==> src/rtl/mem_merge_router.sv <==
// N-to-1 memory request merger: arbitrates PORTS request streams onto one registered output,
// tags requests with their source port, routes read responses back, and limits in-flight reads per port.

module mem_merge_port_cnt #(
  parameter int MAX_OUTSTANDING = 4
) (
  input  logic clk,
  input  logic rst,
  input  logic inc,
  input  logic dec,
  output logic full
);
  localparam int CW = $clog2(MAX_OUTSTANDING + 1);
  logic [CW-1:0] cnt;

  // Simultaneous inc/dec cancel; a response with nothing outstanding leaves the count at 0.
  always_ff @(posedge clk or posedge rst) begin
    if (rst)                             cnt <= '0;
    else if (inc && !dec)                cnt <= cnt + 1'b1;
    else if (dec && !inc && cnt != '0)   cnt <= cnt - 1'b1;
  end

  assign full = (cnt == CW'(MAX_OUTSTANDING));
endmodule

module mem_merge_router #(
  parameter  int ADDR_WIDTH      = 32,
  parameter  int DATA_WIDTH      = 32,
  parameter  int MASK_WIDTH      = DATA_WIDTH / 8,
  parameter  int ID_WIDTH        = 1,
  parameter  int PORTS           = 4,
  parameter  int ARB_MODE        = 1,
  parameter  int MAX_OUTSTANDING = 4,
  localparam int PORT_W          = $clog2(PORTS),
  localparam int OUT_ID_WIDTH    = ID_WIDTH + PORT_W
) (
  input  logic                                 clk,
  input  logic                                 rst,
  input  logic [PORTS-1:0]                     mem_in_valid,
  output logic [PORTS-1:0]                     mem_in_ready,
  input  logic [PORTS-1:0]                     mem_in_read_enable,
  input  logic [PORTS-1:0][ADDR_WIDTH-1:0]     mem_in_address,
  input  logic [PORTS-1:0][DATA_WIDTH-1:0]     mem_in_data,
  input  logic [PORTS-1:0][MASK_WIDTH-1:0]     mem_in_write_mask,
  input  logic [PORTS-1:0][ID_WIDTH-1:0]       mem_in_id,
  output logic                                 mem_out_valid,
  input  logic                                 mem_out_ready,
  output logic                                 mem_out_read_enable,
  output logic [ADDR_WIDTH-1:0]                mem_out_address,
  output logic [DATA_WIDTH-1:0]                mem_out_data,
  output logic [MASK_WIDTH-1:0]                mem_out_write_mask,
  output logic [OUT_ID_WIDTH-1:0]              mem_out_id,
  input  logic                                 resp_in_valid,
  output logic                                 resp_in_ready,
  input  logic [DATA_WIDTH-1:0]                resp_in_data,
  input  logic [OUT_ID_WIDTH-1:0]              resp_in_id,
  output logic [PORTS-1:0]                     resp_out_valid,
  input  logic [PORTS-1:0]                     resp_out_ready,
  output logic [PORTS-1:0][DATA_WIDTH-1:0]     resp_out_data,
  output logic [PORTS-1:0][ID_WIDTH-1:0]       resp_out_id,
  output logic                                 resp_err
);
  typedef struct packed {
    logic                    re;
    logic [ADDR_WIDTH-1:0]   addr;
    logic [DATA_WIDTH-1:0]   data;
    logic [MASK_WIDTH-1:0]   mask;
    logic [OUT_ID_WIDTH-1:0] id;
  } req_t;

  logic [PORTS-1:0]  full, elig, hit;
  logic [PORT_W-1:0] gnt, rr_ptr, rp;
  logic              gnt_vld, load, accept, out_vld, tag_ok;
  req_t              sel, out_q;

  assign load   = !out_vld || mem_out_ready;
  assign accept = gnt_vld && load && !rst;
  assign rp     = resp_in_id[OUT_ID_WIDTH-1 -: PORT_W];
  assign tag_ok = |hit;

  // Scan order starts at the RR pointer in round-robin mode, at port 0 otherwise.
  always_comb begin
    logic [PORT_W-1:0] k;
    k       = '0;
    gnt     = '0;
    gnt_vld = 1'b0;
    for (int i = 0; i < PORTS; i++) begin
      k = (ARB_MODE == 1) ? PORT_W'((int'(rr_ptr) + i) % PORTS) : PORT_W'(i);
      if (!gnt_vld && elig[k]) begin
        gnt_vld = 1'b1;
        gnt     = k;
      end
    end
  end

  always_comb begin
    sel.re   = mem_in_read_enable[gnt];
    sel.addr = mem_in_address[gnt];
    sel.data = mem_in_data[gnt];
    sel.mask = mem_in_write_mask[gnt];
    sel.id   = {gnt, mem_in_id[gnt]};
  end

  for (genvar k = 0; k < PORTS; k++) begin : g_lane
    mem_merge_port_cnt #(.MAX_OUTSTANDING(MAX_OUTSTANDING)) u_cnt (
      .clk  (clk),
      .rst  (rst),
      .inc  (mem_in_ready[k] && mem_in_read_enable[k]),
      .dec  (resp_out_valid[k] && resp_out_ready[k]),
      .full (full[k])
    );
    assign elig[k]           = mem_in_valid[k] && !(mem_in_read_enable[k] && full[k]);
    assign mem_in_ready[k]   = accept && (gnt == PORT_W'(k));
    assign hit[k]            = (rp == PORT_W'(k));
    assign resp_out_valid[k] = resp_in_valid && hit[k] && !rst;
    assign resp_out_data[k]  = resp_in_data;
    assign resp_out_id[k]    = resp_in_id[ID_WIDTH-1:0];
  end

  // Tags beyond the last port are swallowed so the memory side never blocks on them.
  assign resp_in_ready = tag_ok ? |(hit & resp_out_ready) : 1'b1;

  always_ff @(posedge clk or posedge rst) begin
    if (rst) begin
      out_vld  <= 1'b0;
      rr_ptr   <= '0;
      resp_err <= 1'b0;
    end else begin
      if (load)   out_vld <= gnt_vld;
      if (accept) rr_ptr  <= (gnt == PORT_W'(PORTS - 1)) ? '0 : gnt + 1'b1;
      if (resp_in_valid && !tag_ok) resp_err <= 1'b1;
    end
  end

  always_ff @(posedge clk) begin
    if (accept) out_q <= sel;
  end

  assign mem_out_valid       = out_vld;
  assign mem_out_read_enable = out_q.re;
  assign mem_out_address     = out_q.addr;
  assign mem_out_data        = out_q.data;
  assign mem_out_write_mask  = out_q.mask;
  assign mem_out_id          = out_q.id;
endmodule

==> config.mk <==
export PLATFORM = asap7
export DESIGN_NAME = mem_merge_router
export DESIGN_NICKNAME = d
export VERILOG_FILES = /design/src/rtl/mem_merge_router.sv
export SDC_FILE = /design/constraint.sdc
export NUM_CORES = 1
export LEC_CHECK = 0
export ABC_AREA = 1
export BUFFER_PORTS_ARGS = -buffer_cell BUFx2_ASAP7_75t_R
export CORE_MARGIN = 0.75
export CORE_UTILIZATION = 40
export CORNER = TC
export DETAILED_ROUTE_END_ITERATION = 8
export GPL_ROUTABILITY_DRIVEN = 0
export PLACE_DENSITY = 0.7
export SYNTH_ARGS = -nofsm -noshare
export SYNTH_HDL_FRONTEND = slang
export SYNTH_SLANG_ARGS = --single-unit
==> constraint.sdc <==
# times in ps, capacitances in fF
create_clock -name clk -period 900 [get_ports clk]
set_input_delay 180 -clock clk [delete_from_list [all_inputs] [get_ports clk]]
set_output_delay 180 -clock clk [all_outputs]
set_load 2 [all_outputs]
Word-level counts from Yosys, hierarchy flattened
Index checks and enable logic that the tools add are counted.

word-level totals
  logic and storage cells = 153
  register bits after elaboration = 88
  output and inout bits = 215
  input bits = 327

operators by class
  equal/unequal tests = 10
  reduce and logical (&&, ||, !) cells = 77
  $add $sub $neg = 12
  multiplexer cells = 36
  bitwise gates (word level) = 1
  magnitude comparators = 5

operator list
  operator             count
  $bmux 32 s2          2
  $mux 32              2
  $logic_and 1x1->1    46
  $mux 3               8
  $logic_not 1->1      18
  $lt 2x3->1 const B   5
  $add 3x1->3 const B  4
  $bmux 1 s2           6
  $eq 3x3->1 const B   4
  $reduce_bool 3->1    4
  $sub 3x1->3 const B  4
  $mux 1               11
  $mux 2               5
  $bmux 4 s2           1
  $eq 2x2->1 const B   4
  $reduce_bool 2->1    4
  $reduce_or 4->1      2
  $add 2x1->2 const B  2
  $add 2x2->2 const B  2
  $and 4x4->4          1
  $eq 2x1->1 const B   2
  $logic_not 2->1      2
  $mux 4               1
  $logic_or 1x1->1     1

Depth between registers and ports, before layout
Gate-level depths: netlist of run 1.

  depth in word-level cells = 25
  depth in mapped cells = 20
  mapped depth without buffers = 20

Cells and area by module
A second synthesis of run 1 with hierarchy kept.

second synthesis, totals
  cells, all modules = 1308
  area, all modules = 141.295 µm²

by module, submodules not included
  module              sequential area each (µm²)  instances  cells each  area each (µm²)
  mem_merge_router    22.132                      1          1204        127.123
  mem_merge_port_cnt  1.137                       4          26          3.543

Worst setup path after synthesis of run 1
OpenSTA, ideal clock, no wires.

  path type = input -> output
  start = input mem_in_read_enable[3]
  end = output mem_in_ready[0]
  stages = 11
  path buffers = 1
  arrival time = 423.6 ps
  path slack = 296.4 ps
  required time = 720.0 ps
  cell sequence = NAND2x1 OAI21x1 NAND2x1 NAND2x2 NAND2x2 OAI21x1 NAND2x1 OAI21x1 BUFx3 NAND3x1 INVx1

on the way
  word-level cells in the longest chain between the ends = 18
  elaborated cells between the ends (all ways) = 29
  those cells by class = mux (16); reduce/logical (13)

RTL lines
  element                         line  source
  start, declared                 41    input logic [PORTS-1:0] mem_in_read_enable,
  $logic_and 1x1->1 *             112   assign elig[k] = mem_in_valid[k] && !(mem_in_read_enable[k] && full[k]);
  $logic_not 1->1 *               112
  $logic_and 1x1->1 *             112
  $bmux 1 s2                      89    if (!gnt_vld && elig[k]) begin
  $mux 1 (implied by the code)    89
  $mux 1                          89
  $logic_not 1->1                 89
  $logic_and 1x1->1               89
  $mux 1                          89
  $logic_not 1->1                 89
  $logic_and 1x1->1               89
  $mux 1                          89
  $logic_not 1->1                 89
  $logic_and 1x1->1               89
  $mux 1                          89
  $logic_and 1x1->1 (2 in a row)  77    assign accept = gnt_vld && load && !rst;
  $logic_and 1x1->1 *             113   assign mem_in_ready[k] = accept && (gnt == PORT_W'(k));
  end, declared                   40    output logic [PORTS-1:0] mem_in_ready,

Every way passes the cells marked *; elsewhere a longest branch is shown, timed or not. The select of a mux whose other input is x is not followed.

Worst setup path after layout of run 1
  start = register rr_ptr[0]
  end = output mem_in_ready[3]

on the way
  word-level cells in the longest chain between the ends = 15
  elaborated cells between the ends (all ways) = 29
  those cells by class = add/sub (3); eq/ne (1); mux (16); reduce/logical (9)

RTL lines
  element                                               line  source
  start, declared                                       72    logic [PORT_W-1:0] gnt, rr_ptr, rp;
  start signal, assigned                                130   if (accept) rr_ptr <= (gnt == PORT_W'(PORTS - 1)) ? '0 : gnt + 1'b1;
  branches (longest 14 deep; another with $add 2x1->2)  --
  $logic_and 1x1->1 *                                   113

Mark *: on every way between the ends. The select of a mux whose other input is x is not followed.

==> flow_summary.toml, run 1 <==
[status]
outcome = "finished with violations"
violations = "slew limit"

[floorplanning]
dieHeight_um = 18.3
row_count = 61
dieWidth_um = 18.3
core-area_um2 = 276
die-area_um2 = 333
initial_utilization_pct = 40.7
io_pins = 542

[setup_path]
worstReg2RegStart = "rr_ptr[0]"
path_class = "reg -> out"
worstSetupStartpoint = "rr_ptr[0]"
start_kind = "register"
crit_required_ps = 720
cp-end-kind = "primary output"
path_max_fanout = 33
critPathCapture = "mem_in_ready[3]"
critPathArrivalTime_ps = 504
r2r-end = "g_lane[0].u_cnt.cnt[2]"
r2r_slack_ps = 277
ff2ff_path_depth = 16

[clock_tree]
cts_resized = 0
cts_buffers = 9
clockRootBuffer = "BUFx4"
cts_sinks = 87
clkLatencyLatePin_ps = 67
hold_buffers = 0
cts_buffer_depth = 2
htreeDepth = 3
postCtsSetupRepairBufs = 0
cts_tree = "built"
path_clk_slew_ps = 30

[yosys]
syn_inst = 989
synthTopCellsByCount = "AO21x1, BUFx2, INVx1"
avgSynthCellArea_um2 = 0.114
yosysMostFrequentCell = "AO21x1"
synthFlopType = "DFFHQNx1"
synth-seq-cells = 87
synth.cell_area_um2 = 112
synth_top_area_share_pct = 22.2
ys_types = 33
yosys.area.top_type = "AO21x1"
async_flop_share_pct = 17.2
synth_warnings = 1
ys_seq_area_share_pct = 23.8
synthTopCellsByArea = "AO21x1, DFFHQNx1, AO31x2"

[timing]
fmax_mhz = 1460
tightest_slew_ps = 339
period_minus_slack_ps = 684
hold_viol_final = 0
finalCritPeriodShare_pct = 76.0
setup_slack_ps = 216
drv_slew = 25
tns_ps = 0
rsz0062_at_grt = "no"
setup_viol = 0
slew_headroom_pct = -5.89
skew_ps = 4.27

[routing]
wire_per_inst_um = 2.33
drc_errors = 0
avgViaCountPerCell = 7.09
drtIter0Drc = 215
drt-m2-wl_um = 1140
dr.pass1.iters = 3
antenna_left = 0
m3WireLength_um = 1270
vias = 9418
wl_m4_um = 445
wl_um = 3100

[flow_run]
cap_violations = 0

[hold_path]
hold_path_class = "reg -> reg"

[cells_and_area]
layout.nets = 1532
final_util_pct = 48.1
design_area_um2 = 133
regArea_um2 = 26.7
multi_input_area_um2 = 65.7
area_growth_pct = 18.0
drive_gt1_share_pct = 42.6
fillers = 1477
num_antenna_cells = 0

[global_routing]
grt_first_pass_wirelength_um = 4710
grt_max_degree = 110
grt_util_all_layers_pct = 11.0
overflow = 0
grt_pass1_vias = 8698

[place]
portBuffers = 375
dp_slack_ps = 194
placed_area_um2 = 130
dp_hpwl_um = 2410
worst min-delay path by stage:
stage                         from             endpoint  slack [ps]  cells after the start
2_1_floorplan  mem_out_read_enable  mem_out_read_enable          51                      1
3_3_place_gp   mem_out_read_enable  mem_out_read_enable          57                      1
3_5_place_dp   mem_out_read_enable  mem_out_read_enable          55                      1
4_1_cts        mem_out_read_enable  mem_out_read_enable          56                      1
5_1_grt        mem_out_read_enable  mem_out_read_enable          58                      1
6_report       mem_out_read_enable  mem_out_read_enable          56                      1
logic make-up after synthesis:
| family | share of synthesized area [%] |
|---|---|
| compound gates | 41.4 |
| xor+xnor | 0.870 |
| fa+ha+maj | 0.545 |
| buf+inv | 17.6 |
| flops | 23.8 |
| other cells | 0.0779 |
| simple gates | 15.7 |
placed cells by master (no fill, tap or decap), drive strengths merged, types with 5 or more instances in the layout:
cell type and instances:
AND2 7, AND3 9, AO21 285, AO31 69
AOI21 17, BUF 396, DFFASRHQN 15, DFFHQN 72
INV 118, NAND2 52, NAND3 9, NOR2 96
OA21 5, OAI21 19, TIEHI 15, XOR2 5
through the flow:
step,hold slack [ps],std cells
floorplan,51.2,1003
global placement,56.5,1313
detailed placement,55.3,1313
CTS,55.6,1329
global route,58.2,1329
finish,55.7,1329
cell type report:
class,count,area share (%)
clock inverter,5,0.726
inverter,115,3.89
tie,16,0.528
sequential,87,20.1
tap,122,2.68
timing repair buffer,385,21.4
multi-input combinational,588,49.6
clock buffer,11,1.08
metal layers:
metal  up-vias  part of all wire, %  GRT usage, %
M3         764                   41          19.2
M7           -                    0             0
M2        4696                   37          24.6
M5          77                  7.0          4.59
M4         324                   14          5.90
M6           0                 0.97          1.04
M1        3557                    -             -
sequential cells by signal, indices dropped and copies added, names as in the netlist:
signal	count
g_lane.u_cnt.cnt	12
mem_out_address	32
rr_ptr	2
mem_out_valid	1
mem_out_read_enable	1
mem_out_id	3
mem_out_data	32
mem_out_write_mask	4
worst max-delay path, stage by stage, from the launching register on:
cell	delay (ps)
DFFASRHQNx1	118
INVx3	40
NAND2x1	38
NAND2x1	25
NAND2x2	25
NOR2x2	17
NAND2x2	14
NOR2x1	13
AOI21x1	25
BUFx3	52
NOR2x2	31
BUFx2	29
Power of run 1 is not shown: default switching activity piles up to over one toggle a cycle in this logic, so the estimate is an artifact.
==> run 2: changes to the inputs <==
ABC_AREA = 0   (was 1)
CORE_AREA = 0.8 0.8 18 18.2   (was default)
CORE_MARGIN = default   (was 0.75)
CORE_UTILIZATION = default   (was 40)
DIE_AREA = 0 0 18.8 19   (was default)
PLACE_DENSITY = 0.67   (was 0.7)
clock period = 580 ps   (was 900 ps; I/O delays follow)
==> flow_summary.toml, run 2 <==
[pwr]
p_total_mw = 1.21
power.leakage_nw = 97.6
power.density_nw_per_um2 = 9850
ir_drop_v = 0.00227

[timing]
drv_slew = 0
rsz0062_at_grt = "no"
slew_headroom_pct = 23.8
finalCritPeriodShare_pct = 91.0
tns_ps = 0
hold_slack_ps = 53.3
tightest_slew_ps = 244
setup_viol = 0
fmax_mhz = 1900
period_minus_slack_ps = 528
skew_ps = 5.73
hold_viol_final = 0

[clock_tree]
postCtsSetupRepairBufs = 0
cts_tree = "built"
hold_buffers = 0
htreeDepth = 3
cts_buffers = 9
clkLatencyLatePin_ps = 68
path_clk_slew_ps = 30
cts_resized = 0
clockRootBuffer = "BUFx4"
cts_sinks = 87
cts_buffer_depth = 2

[setup_path]
critPathArrivalTime_ps = 412
crit_path_top_delay_cell = "DFFASRHQNx1"
cp-end-kind = "primary output"
critical_path_buf_inv_count = 2
path_class = "reg -> out"
crit_required_ps = 464
slowest_delay_ps = 87
start_kind = "register"
worst_path_dominant_cell_family = "simple AND/OR/NAND/NOR gates"
path_max_fanout = 30
crit_path_cell_trace = "NAND2x1, OA31x2, OR4x1, AND2x2, BUFx3, AND3x1, BUFx2"

[yosys]
ys_seq_area_share_pct = 25.8
synth_compound_area_share_pct = 13.8
synth-simple-area-share_pct = 39.1
synth_xor_area_share_pct = 0.621
async_flop_share_pct = 17.2
synth_top_area_share_pct = 24.9
synth_warnings = 1
synth-adder-area-share_pct = 0.592
synth.cell_area_um2 = 103
synth-seq-cells = 87
synthTopCellsByCount = "AND3x1, BUFx2, INVx1"
synthFlopType = "DFFHQNx1"
yosys.area.top_type = "AND3x1"
synth_comb_area_leader = "simple AND/OR/NAND/NOR gates"
ys_types = 37
synthTopCellsByArea = "AND3x1, DFFHQNx1, BUFx2"
syn_inst = 976
yosysMostFrequentCell = "AND3x1"
avgSynthCellArea_um2 = 0.106

[floorplanning]
dieHeight_um = 19
initial_utilization_pct = 34.8
die-area_um2 = 357
row_count = 64
dieWidth_um = 18.8
io_pins = 542
core-area_um2 = 297

[routing]
dr.pass1.iters = 5
wire_per_inst_um = 2.35
avgViaCountPerCell = 7.58
antenna_left = 0
drc_errors = 0
vias = 9882
drtIter0Drc = 269
wl_um = 3070

[cells_and_area]
final_common_cell = "BUFx2"
area_growth_pct = 18.7
fillers = 1535
num_antenna_cells = 0
drive_gt1_share_pct = 44.3
layout.nets = 1501
final_util_pct = 41.3
mostFrequentLayoutCells = "BUFx2, AND3x1, INVx1, OA21x2"

[flow_run]
cap_violations = 0

[status]
outcome = "complete, no violations"

[global_routing]
top_usage_layer = "M2"
grt_pass1_vias = 8832
grtUsagem2_pct = 22.8
use_m4_pct = 3.84
grt_util_all_layers_pct = 9.78
overflow = 0
grt_util_m3_pct = 17.8
grt_max_degree = 81
grt_first_pass_wirelength_um = 4550

[place]
portBuffers = 375
dp_hpwl_um = 2270

[hold_path]
hold_path_class = "reg -> reg"
==> run 2: cell count changes after synthesis, sizes merged, moves of 31 or more <==
| cell | before | now |
|---|---|---|
| AND3 | 9 | 294 |
| AO21 | 285 | 17 |
| NOR2 | 96 | 4 |
| OR5 | 0 | 72 |
| OA21 | 5 | 75 |
| AO31 | 69 | 2 |
| NAND2 | 52 | 21 |
==> run 2: layout make-up <==
| cell class | instances | area [um2] | area share [%] |
|---|---|---|---|
| Sequential cell | 87 | 26.7 | 21.7 |
| Inverter | 100 | 4.39 | 3.58 |
| Multi-Input combinational cell | 568 | 56.0 | 45.6 |
| Tap cell | 128 | 3.73 | 3.04 |
| Clock buffer | 11 | 1.33 | 1.08 |
| Tie cell | 16 | 0.700 | 0.570 |
| Clock inverter | 5 | 0.977 | 0.796 |
| Timing Repair Buffer | 389 | 28.9 | 23.6 |
==> run 2: worst paths after layout <==
| kind | end | cells past startpoint | from | slack [ps] |
|---|---|---|---|---|
| max | mem_in_ready[2] | 7 | g_lane[1].u_cnt.cnt[0] | 52 |
| max in group asynchronous | g_lane[0].u_cnt.cnt[0] | 3 | rst | 481 |
| max reg2reg | g_lane[0].u_cnt.cnt[1] | 10 | g_lane[2].u_cnt.cnt[0] | 70 |
| min in group asynchronous | g_lane[2].u_cnt.cnt[0] | 3 | rst | 75 |
| min reg2reg | mem_out_id[1] | 1 | mem_out_id[1] | 53 |
| min | mem_out_id[1] | 1 | mem_out_id[1] | 53 |
==> run 2: layer usage <==
metal / share of wire (%) / wire [um]
M2: 36 / 1100
M3: 43 / 1310
M4: 15 / 469
M5: 5.3 / 161
M6: 0.88 / 27
M7: 0.065 / 2
==> run 2: cells by family after synthesis <==
group	after synthesis
flip-flops	87
adder cells (fa/ha/maj)	3
AO/OA/AOI/OAI	126
XOR/XNOR	4
buffers and inverters	319
other	2
AND/OR/NAND/NOR	435
==> run 2: where the power goes <==
group | total (mW) | internal [mW] | leakage (nW) | switching, mW
Clock | 0.119 | 0.0486 | 2.39 | 0.0706
Combinational | 0.733 | 0.339 | 76.0 | 0.394
Sequential | 0.356 | 0.316 | 19.1 | 0.0401
Total | 1.21 | 0.704 | 97.6 | 0.504
==> run 2: worst reg2reg max path: stages (launching register included) <==
cell and delay, ps:
DFFASRHQNx1 84, NAND2x1 31, OA31x2 35, AO21x1 24, AO221x2 56, AND4x1 62, NAND2x1 19, FAx1 96
NAND2x1 31, OA211x2 32, AO211x2 22
==> run 2: through the flow <==
stage	area (um2)	cells	worst slack, ps
after floorplan	104	990	68.9
after global placement	120	1288	44.0
after detailed placement	120	1288	36.5
after CTS	123	1304	49.2
after global routing	123	1304	32.7
final	123	1304	52.4
Note: power is estimated with default switching activity, not from simulation.
==> run 3: changes to the inputs <==
BUFFER_PORTS_ARGS = default   (was -buffer_cell BUFx2_ASAP7_75t_R)
DONT_BUFFER_PORTS = 1   (was default)
PLACE_DENSITY = 0.49   (was 0.67)
==> flow_summary.toml, run 3 (synthesis results as in run 2) <==
[setup_path]
r2r_slack_ps = 66
r2r-end = "g_lane[0].u_cnt.cnt[1]"
path_max_fanout = 86
critPathArrivalTime_ps = 415
start_kind = "register"
ff2ff_path_depth = 10
cp-end-kind = "primary output"
worstReg2RegStart = "g_lane[2].u_cnt.cnt[0]"
path_class = "reg -> out"
crit_required_ps = 464

[cells_and_area]
design_area_um2 = 94.8
layout.cells.non_filler = 929
mostFrequentLayoutCells = "AND3x1, INVx1, OA21x2, OR5x1, DFFHQNx1"
fillers = 1425
num_antenna_cells = 0
layout.nets = 1126
final_common_cell = "AND3x1"
drive_gt1_share_pct = 18.2
area_growth_pct = -8.31

[place]
portBuffers = 0
dp_hpwl_um = 2010
placed_area_um2 = 93.1
dpl.cell_count = 913

[timing]
drv_slew = 0
hold_viol_final = 0
finalCritPeriodShare_pct = 91.5
slew_headroom_pct = 18.4
tns_ps = 0
hold_slack_ps = 51.9
rsz0062_at_grt = "no"
skew_ps = 5.75
fmax_mhz = 1880
setup_viol = 0
period_minus_slack_ps = 531
tightest_slew_ps = 261

[global_routing]
grt_max_degree = 148
overflow = 0
grt_util_m3_pct = 14.5
grtUsagem2_pct = 19.3
grt_pass1_vias = 7400
grt_first_pass_wirelength_um = 4010
top_usage_layer = "M2"
use_m4_pct = 5.15
grt_util_all_layers_pct = 8.86

[clock_tree]
cts_resized = 0
cts_tree = "built"
cts_buffer_depth = 2
htreeDepth = 3
cts_sinks = 87
cts_buffers = 9
clkLatencyLatePin_ps = 67
hold_buffers = 0
path_clk_slew_ps = 29
clockRootBuffer = "BUFx4"
postCtsSetupRepairBufs = 0

[floorplanning]
die-area_um2 = 357
core-area_um2 = 297
dieWidth_um = 18.8
dieHeight_um = 19
row_count = 64
initial_utilization_pct = 34.8
io_pins = 542

[routing]
antenna_left = 0
wl_um = 2820
wire_per_inst_um = 3.03
drtIter0Drc = 226
dr.pass1.iters = 4
drc_errors = 0
avgViaCountPerCell = 8.88
vias = 8249

[pwr]
p_total_mw = 1.09
power.density_nw_per_um2 = 11500
power.leakage_nw = 71.0
ir_drop_v = 0.00327

[status]
outcome = "complete, no violations"

[hold_path]
hp-start = "mem_out_id[1]"
min_path_cells = 1
hold_path_class = "reg -> reg"
hold_end = "mem_out_id[1]"

[flow_run]
cap_violations = 0
[run 3: cell types whose count changed in the layout (fill, tap and decap cells not counted)]
| cell | delta |
|---|---|
| BUFx2 | -374 |
| BUFx4f | +1 |
| CKINVDCx6p67 | -1 |
| BUFx6f | -1 |
| INVx6 | -2 |
| INVx5 | +2 |
| INVx3 | +1 |
| CKINVDCx5p33 | -1 |
[run 3: layout make-up]
class / instances / area, um2 / share of cell area [%]
clock buffer: 12 / 1.31 / 1.38
clock inverter: 4 / 0.350 / 0.369
inverter: 100 / 4.39 / 4.63
multi-input combinational: 568 / 56.0 / 59.1
sequential: 87 / 26.7 / 28.2
tap: 128 / 3.73 / 3.94
tie: 16 / 0.700 / 0.738
timing repair buffer: 14 / 1.63 / 1.72
[run 3: critical path, stage by stage, from the launching register on]
cell and delay, ps:
DFFASRHQNx1 83, NAND2x1 30, OA31x2 35, AO21x1 24, AO221x2 58, BUFx6f 43, AND3x1 48
[run 3: report_power, final]
group / total (mW) / leakage, nW / internal (mW) / switching [mW]
sequential: 0.355 / 19.1 / 0.316 / 0.0395
clock: 0.108 / 2.00 / 0.0436 / 0.0643
combinational: 0.623 / 49.9 / 0.259 / 0.364
total: 1.09 / 71.0 / 0.619 / 0.467
[run 3: worst max path at each step]
| stage | slack (ps) | depth (start not counted) | start | end |
|---|---|---|---|---|
| after floorplan | 69 | 12 | mem_in_read_enable[3] | g_lane[1].u_cnt.cnt[1] |
| after global placement | 62 | 10 | mem_in_read_enable[2] | g_lane[0].u_cnt.cnt[1] |
| after detailed placement | 54 | 10 | mem_in_read_enable[2] | g_lane[0].u_cnt.cnt[1] |
| after CTS | 46 | 6 | g_lane[2].u_cnt.cnt[0] | mem_in_ready[0] |
| after global routing | 33 | 6 | g_lane[2].u_cnt.cnt[0] | mem_in_ready[0] |
| final | 49 | 6 | g_lane[2].u_cnt.cnt[0] | mem_in_ready[0] |
[run 3: routing by layer]
| layer | wire (um) | part of all wire (%) |
|---|---|---|
| M7 | 0 | 0 |
| M6 | 29 | 1.0 |
| M5 | 236 | 8.4 |
| M4 | 475 | 17 |
| M3 | 1100 | 39 |
| M2 | 977 | 35 |
[run 3: through the flow]
stage / util, % / setup slack, ps
final: 31.9 / 49.4
after CTS: 31.9 / 46.0
after global routing: 31.9 / 32.8
after global placement: 31.4 / 61.8
after detailed placement: 31.4 / 54.1
after floorplan: - / 68.9
